## src/rtl/ingress_pkt_framer.sv

```systemverilog
// Per-port ingress store-and-forward framer: buffers raw beats, forwards only complete packets.
// Optional build macro INGRESS_DROP_CNT_EN adds a saturating drop_cnt output.
module ingress_pkt_framer #(
    parameter int  PORT_NUM       = 0,
    parameter int  PORT_NUB_TOTAL = 16,
    parameter int  DATA_WIDTH     = 32,
    parameter int  FIFO_DEPTH     = 64,
    parameter int  MAX_PKT_LEN    = 32,
    localparam int WIDTH_SEL      = $clog2(PORT_NUB_TOTAL)
) (
    input  logic                  clk,
    input  logic                  rst,
    input  logic                  wr_sop,
    input  logic                  wr_eop,
    input  logic                  wr_vld,
    input  logic [DATA_WIDTH-1:0] wr_data,
    output logic [WIDTH_SEL-1:0]  rx,
    output logic [WIDTH_SEL-1:0]  tx,
    output logic                  vld,
    output logic                  last,
    output logic [DATA_WIDTH-1:0] data,
    input  logic                  ready_in,
`ifdef INGRESS_DROP_CNT_EN
    output logic [15:0]           drop_cnt,
`endif
    output logic                  error,
    output logic                  full
);

    localparam int AW      = $clog2(FIFO_DEPTH);
    localparam int PTR_W   = AW + 1;
    localparam int LEN_W   = $clog2(MAX_PKT_LEN + 1);
    localparam int ENTRY_W = WIDTH_SEL + 1 + DATA_WIDTH;

    localparam logic [PTR_W-1:0] PTR_ONE   = PTR_W'(1);
    localparam logic [PTR_W-1:0] DEPTH_P   = PTR_W'(FIFO_DEPTH);
    localparam logic [PTR_W-1:0] MAXLEN_P  = PTR_W'(MAX_PKT_LEN);
    localparam logic [LEN_W-1:0] LEN_ONE   = LEN_W'(1);
    localparam logic [LEN_W-1:0] MAXLEN_L  = LEN_W'(MAX_PKT_LEN);

    typedef enum logic [1:0] {IDLE, RECV, DROP} state_t;

    state_t                 state, state_nxt;
    logic [PTR_W-1:0]       wr_ptr, wr_ptr_nxt;
    logic [PTR_W-1:0]       cmt_ptr, cmt_ptr_nxt;
    logic [PTR_W-1:0]       rd_ptr;
    logic [LEN_W-1:0]       len, len_nxt;
    logic [WIDTH_SEL-1:0]   tx_hdr, tx_hdr_nxt;
    logic                   err_nxt;

    logic                   wr_en;
    logic [PTR_W-1:0]       wr_addr;
    logic [ENTRY_W-1:0]     wr_entry;

    logic                   is_hdr;
    logic                   store;
    logic [PTR_W-1:0]       base;
    logic [LEN_W-1:0]       blen;
    logic [PTR_W-1:0]       used_b;
    logic                   ovf;
    logic [WIDTH_SEL-1:0]   beat_tx;

    logic [ENTRY_W-1:0]     mem [FIFO_DEPTH];

    logic [PTR_W-1:0]       used;
    logic [PTR_W-1:0]       free_beats;
    logic                   rd_load;

    assign rx = WIDTH_SEL'(PORT_NUM);

    always_ff @(posedge clk) begin
        if (rst) begin
            state   <= IDLE;
            wr_ptr  <= '0;
            cmt_ptr <= '0;
            len     <= '0;
            tx_hdr  <= '0;
            error   <= 1'b0;
        end else begin
            state   <= state_nxt;
            wr_ptr  <= wr_ptr_nxt;
            cmt_ptr <= cmt_ptr_nxt;
            len     <= len_nxt;
            tx_hdr  <= tx_hdr_nxt;
            error   <= err_nxt;
        end
    end

    // A header arriving in any state is placed at cmt_ptr: in IDLE/DROP wr_ptr already
    // equals cmt_ptr, and in RECV it is the abort-and-restart rewind target.
    always_comb begin
        state_nxt   = state;
        wr_ptr_nxt  = wr_ptr;
        cmt_ptr_nxt = cmt_ptr;
        len_nxt     = len;
        tx_hdr_nxt  = tx_hdr;
        err_nxt     = 1'b0;
        wr_en       = 1'b0;
        wr_addr     = wr_ptr;
        wr_entry    = '0;
        is_hdr      = 1'b0;
        store       = 1'b0;
        base        = wr_ptr;
        blen        = len;
        beat_tx     = tx_hdr;

        if (wr_vld) begin
            case (state)
                IDLE: begin
                    if (wr_sop) is_hdr = 1'b1;
                    else        err_nxt = 1'b1;
                end
                RECV: begin
                    if (wr_sop) begin
                        is_hdr     = 1'b1;
                        err_nxt    = 1'b1;
                        wr_ptr_nxt = cmt_ptr;
                    end else begin
                        store = 1'b1;
                    end
                end
                DROP: begin
                    if (wr_sop)      is_hdr    = 1'b1;
                    else if (wr_eop) state_nxt = IDLE;
                end
                default: state_nxt = IDLE;
            endcase
        end

        if (is_hdr) begin
            store   = 1'b1;
            base    = cmt_ptr;
            blen    = '0;
            beat_tx = wr_data[WIDTH_SEL-1:0];
        end

        used_b = base - rd_ptr;
        ovf    = (blen == MAXLEN_L) || (used_b == DEPTH_P);

        if (store) begin
            if (ovf) begin
                // An overflowing eop beat already ends the packet, so there is nothing left to drop.
                wr_ptr_nxt = cmt_ptr;
                err_nxt    = 1'b1;
                len_nxt    = '0;
                state_nxt  = wr_eop ? IDLE : DROP;
            end else begin
                wr_en      = 1'b1;
                wr_addr    = base;
                wr_entry   = {beat_tx, wr_eop, wr_data};
                wr_ptr_nxt = base + PTR_ONE;
                len_nxt    = blen + LEN_ONE;
                if (is_hdr) tx_hdr_nxt = beat_tx;
                if (wr_eop) begin
                    cmt_ptr_nxt = base + PTR_ONE;
                    state_nxt   = IDLE;
                end else begin
                    state_nxt   = RECV;
                end
            end
        end
    end

    always_ff @(posedge clk) begin
        if (wr_en) mem[wr_addr[AW-1:0]] <= wr_entry;
    end

    assign rd_load = (rd_ptr != cmt_ptr) && (!vld || ready_in);

    always_ff @(posedge clk) begin
        if (rst) begin
            rd_ptr <= '0;
            vld    <= 1'b0;
            last   <= 1'b0;
            data   <= '0;
            tx     <= '0;
        end else if (rd_load) begin
            {tx, last, data} <= mem[rd_ptr[AW-1:0]];
            vld              <= 1'b1;
            rd_ptr           <= rd_ptr + PTR_ONE;
        end else if (ready_in) begin
            vld <= 1'b0;
        end
    end

    assign used       = wr_ptr - rd_ptr;
    assign free_beats = DEPTH_P - used;
    assign full       = (free_beats < MAXLEN_P);

`ifdef INGRESS_DROP_CNT_EN
    always_ff @(posedge clk) begin
        if (rst)                               drop_cnt <= '0;
        else if (err_nxt && drop_cnt != '1)    drop_cnt <= drop_cnt + 16'd1;
    end
`endif

endmodule

```

## config.mk

```make
export PLATFORM = ihp-sg13g2
export DESIGN_NAME = ingress_pkt_framer
export DESIGN_NICKNAME = d
export VERILOG_FILES = /design/src/rtl/ingress_pkt_framer.sv
export SDC_FILE = /design/constraint.sdc
export NUM_CORES = 2
export LEC_CHECK = 0
export BUFFER_PORTS_ARGS = -buffer_cell sg13g2_buf_2
export CAP_MARGIN = 20
export CORE_AREA = 24 24 804 807
export DETAILED_ROUTE_END_ITERATION = 6
export DIE_AREA = 0 0 828 831
export PLACE_DENSITY_LB_ADDON = 0.12
export SETUP_SLACK_MARGIN = 0.3
export SKIP_CTS_REPAIR_TIMING = 1
export SYNTH_ARGS = -nofsm -noshare
export SYNTH_HDL_FRONTEND = slang
export SYNTH_SLANG_ARGS = --single-unit
```

## constraint.sdc

```tcl
create_clock -name clk -period 3.7 [get_ports clk]
set_clock_uncertainty 0.2 [all_clocks]
set_input_delay 0.185 -clock clk [delete_from_list [all_inputs] [get_ports clk]]
set_output_delay 0.185 -clock clk [all_outputs]
set_load 0.1 [all_outputs]
```

==> results.txt <==
- Core Util, Final: between 40% and 50%
* Fraction of final layout cells with drive strength greater than 1: 8.68%
- The critical path in this run is classified as flip-flop to flip-flop.
- After floorplanning, the core was sized to cover 607,000 sq um.
- Depth of the CTS H-tree: 6
* Summed area of non-filler cells in the final layout: 246,000 sq um
- RePlAce Congestion: between 0.4 and 0.5
- In this run the tightest slew margin relative to its limit is roughly 71%.
* Count of state elements after synthesis: 2,440
- Max-fanout violation count: 8
* Critical path fanouts, max: 8
* Dpl cell area: 226,000 sq um
* Number of warnings printed during yosys synthesis: 1
- Hold Fails Final Rpt: 0
- Share of Yosys cell area claimed by the top area cell type: a little under three fifths
- Power spread over the standard cell area amounts to around 280 nW/um^2.
* Cell breakdown of the critical path: and2_1, nor3_2, o21ai_1, a221oi_1, buf_1, buf_1, buf_1, buf_1, or4_1, buf_1, a21oi_2, buf_8, buf_2, buf_1, mux2_1
* Commonest cells after routing, fill and taps aside: sg13g2_dfrbpq_1, sg13g2_tiehi, sg13g2_mux2_1, sg13g2_buf_1, sg13g2_mux4_1
* Cell area after synthesis: 212,000 sq um
* Highest metal used: Metal5
- Layout-stage area growth over the synthesis result: 15.9%
- In this design, the largest share of critical-path delay is due to buffers and inverters.
- The critical path starts at state[0]$_SDFFE_PP0P_.
- The number of different library cells used by synthesis comes to 39.
* Cell type contributing the most total cell area after synthesis: sg13g2_dfrbpq_1
- Summing internal, switching and leakage power gives approximately 0.07 W.
* Reg-to-reg startpoint: state[0]$_SDFFE_PP0P_
- For the worst setup path, the data required time is between 3 and 4 ns.
- Once the floorplan was initialized, standard cells occupied 34.9% of the core.
* Endpoint class of the critical path: flip-flop
- Maximum clock frequency: 310 MHz
- Mean Syn Cell Area: 29.8 sq um
* Worst-case vdd ir drop: approximately 4.9 mV
* Top-Level Pins: just over 80
- Worst Hold Launch: tx_hdr[2]$_SDFFE_PP0P_
- Taps Inserted: 0
* Leakage power: about 24,000 nW
- CTS sink cnt: 2,440
* Length of routed Metal4 wiring: between 6000 and 7000 microns
- The number of pins with negative max-slew slack in the final report is 0.
* Critical Path AT: 3.41 ns
* Num CTS Buffers: 375
* CTS tree: built
- Setup repair after global routing could not meet its margin everywhere.
* Antenna violations before repair: 33
- Total vias in the final route: around 66,000
* Total of endpoints with negative setup slack in the final report: 0
- Count of standard-cell rows: 206
- Detailed routing placed a total of 248,000 microns of wire on Metal3.
- Worst path max stage delay: 0.32 ns
- Post-DR vias/cell: 6.24
* Multi-input gate area in the final layout: 77,600 sq um
- STA classifies the critical path startpoint as a flip-flop.
* DRC Markers: 0
- Post-CTS clock slew at the launch and capture registers of the worst setup and hold paths: 0.02 ns
* Number of global-route vias before repair: 72,100
- The tool flagged a number of max-cap violations equal to 0.
- Failing checks: max-fanout violations
- Critical path buffer and inverter count: 8
- Result of the run: finished, violations left
* Number of instances in the synthesized netlist: 7,117
- In the synthesized netlist the dominant register cell turns out to be sg13g2_dfrbpq_1.
- Share of the clock period used by the worst path: 87.2%
- Drt first pass iters: 4
- The die is slightly above 800 microns tall.
- The share of the Yosys chip area taken by registers is between 50 and 60%.
* Maximum number of pins on one net before global-route repair: 17
- CTS placed an instance of sg13g2_buf_16 at the clock tree root.
- For the worst-skew pair, the clock arrives at the later sink with an insertion delay of 0.51 ns.
* GR Util All Layers: around a tenth
- For this run, the post-layout net count is 10,500.
* Wire length reported by the detailed router: 518,000 microns
- Most frequent cell on the critical path: sg13g2_buf_1
- Remaining Overflow, GRT: 0
- The sequential cells in the finished layout cover a total of between 100,000 and 150,000 sq um.
- Type of the tightest min-delay check: flip-flop to flip-flop
- For this block, wires on Metal2 add up to around 260,000 microns.
* Post-route antenna net violation count: 0
- Dividing the detail-routed wire length by the instance count gives 49.4 microns.
- Slew at the pin with the worst max-slew slack: 0.728 ns
- Clock buffer depth: 4
- Global-route wire length before repair: 708,000 microns
- Fill cell total of the finished layout: between 30,000 and 40,000
* Count of buffers from port buffering: 77
- Chip width: 828 microns
* Cells taking the most area after synthesis: sg13g2_dfrbpq_1, sg13g2_mux2_1, sg13g2_mux4_1, sg13g2_buf_8, sg13g2_buf_4
- For this design, the slowest cell found on the critical path is sg13g2_or4_1.
- For this block, the initial DRC count from the detailed router was 3,164.
* Final critical delay including setup and external delays: ~3.2 ns
- Half-perimeter wire length after placement: 391,000 microns
- The floorplan step defined a die boundary enclosing 688,000 sq um.
[cell families after synthesis]
kind of cell	Yosys count	share of synthesized area [%]
xor gates and xnor gates	22	0.151
DFF	2440	56.4
AOI/OAI and AO/OA	259	1.25
buffers and inverters	917	7.01
muxes	3126	33.7
other	2	0.00685
and+or+nand+nor	351	1.48
[path summary, 6_finish.rpt]
kind / to / slack (ns) / cells after the start
worst max-delay path: mem[50][32]$_DFFE_PP_ / 0.47 / 15
worst min register to register: tx_hdr[2]$_SDFFE_PP0P_ / 0.11 / 2
worst max register to register: mem[50][32]$_DFFE_PP_ / 0.47 / 15
worst min-delay path: tx_hdr[2]$_SDFFE_PP0P_ / 0.11 / 2
[worst register-to-register path, stage delays in order, from the launching register on]
cell and delay (ns):
sg13g2_dfrbpq_1 0.28, sg13g2_and2_1 0.24, sg13g2_nor3_2 0.09, sg13g2_o21ai_1 0.15, sg13g2_a221oi_1 0.13, sg13g2_buf_1 0.16
sg13g2_buf_1 0.16, sg13g2_buf_1 0.16, sg13g2_buf_1 0.16, sg13g2_or4_1 0.32, sg13g2_buf_1 0.12, sg13g2_a21oi_2 0.15
sg13g2_buf_8 0.17, sg13g2_buf_2 0.18, sg13g2_buf_1 0.24, sg13g2_mux2_1 0.21
[power breakdown]
part / switching (W) / total [W] / internal (W)
combinational: 0.00336 / 0.00851 / 0.00515
clock: 0.00840 / 0.0237 / 0.0153
sequential: 0.000187 / 0.0364 / 0.0363
total: 0.0119 / 0.0687 / 0.0567
[per-layer routing]
metal   global-route usage (%)  vias up
Metal5                  0.0357        -
Metal4                  0.0853       40
Metal3                    16.4      739
Metal2                    21.4    31300
Metal1                       -    33400
[sequential cells by signal (all words and copies together) (netlist names)]
register and count:
wr_ptr 7, last 1, vld 1, cmt_ptr 7, data 32, tx_hdr 4
mem 2368, tx 4, len 6, error 1, rd_ptr 7, state 2
[synthesized netlist by cell type (13+ instances only)]
cell,count
sg13g2_nor2b_1,21
sg13g2_o21ai_1,54
sg13g2_buf_1,247
sg13g2_buf_16,46
sg13g2_and2_1,48
sg13g2_buf_4,190
sg13g2_a22oi_1,109
sg13g2_nand2b_1,20
sg13g2_or3_1,13
sg13g2_dfrbpq_1,2440
sg13g2_mux2_1,2392
sg13g2_buf_2,73
sg13g2_buf_8,308
sg13g2_nor2_1,61
sg13g2_inv_1,52
sg13g2_nand2_1,80
sg13g2_nor3_1,13
sg13g2_nand3_1,49
sg13g2_a21oi_1,75
sg13g2_a221oi_1,15
sg13g2_mux4_1,734
sg13g2_xnor2_1,13
[area by class of cell]
class,instances,area share [%]
Inverter,53,0.119
Antenna cell,23,0.0510
Multi-Input combinational cell,3758,31.6
Clock buffer,391,7.21
Tie cell,2444,7.22
Sequential cell,2440,48.7
Timing Repair Buffer,1392,5.11
[per-stage QoR]
step	TNS [ns]	hold slack, ns	instances	setup slack, ns
final	0	0.109	10500	0.472
after global routing	0	0.0169	10500	0.255
after CTS	-3.25	-0.533	10400	-0.157
after detailed placement	-4.64	0.103	10000	-0.183
after global placement	-35.59	0.101	10000	-0.785
after floorplan	0	0.0848	9559	1.57
(Power assumes the default switching activity.)
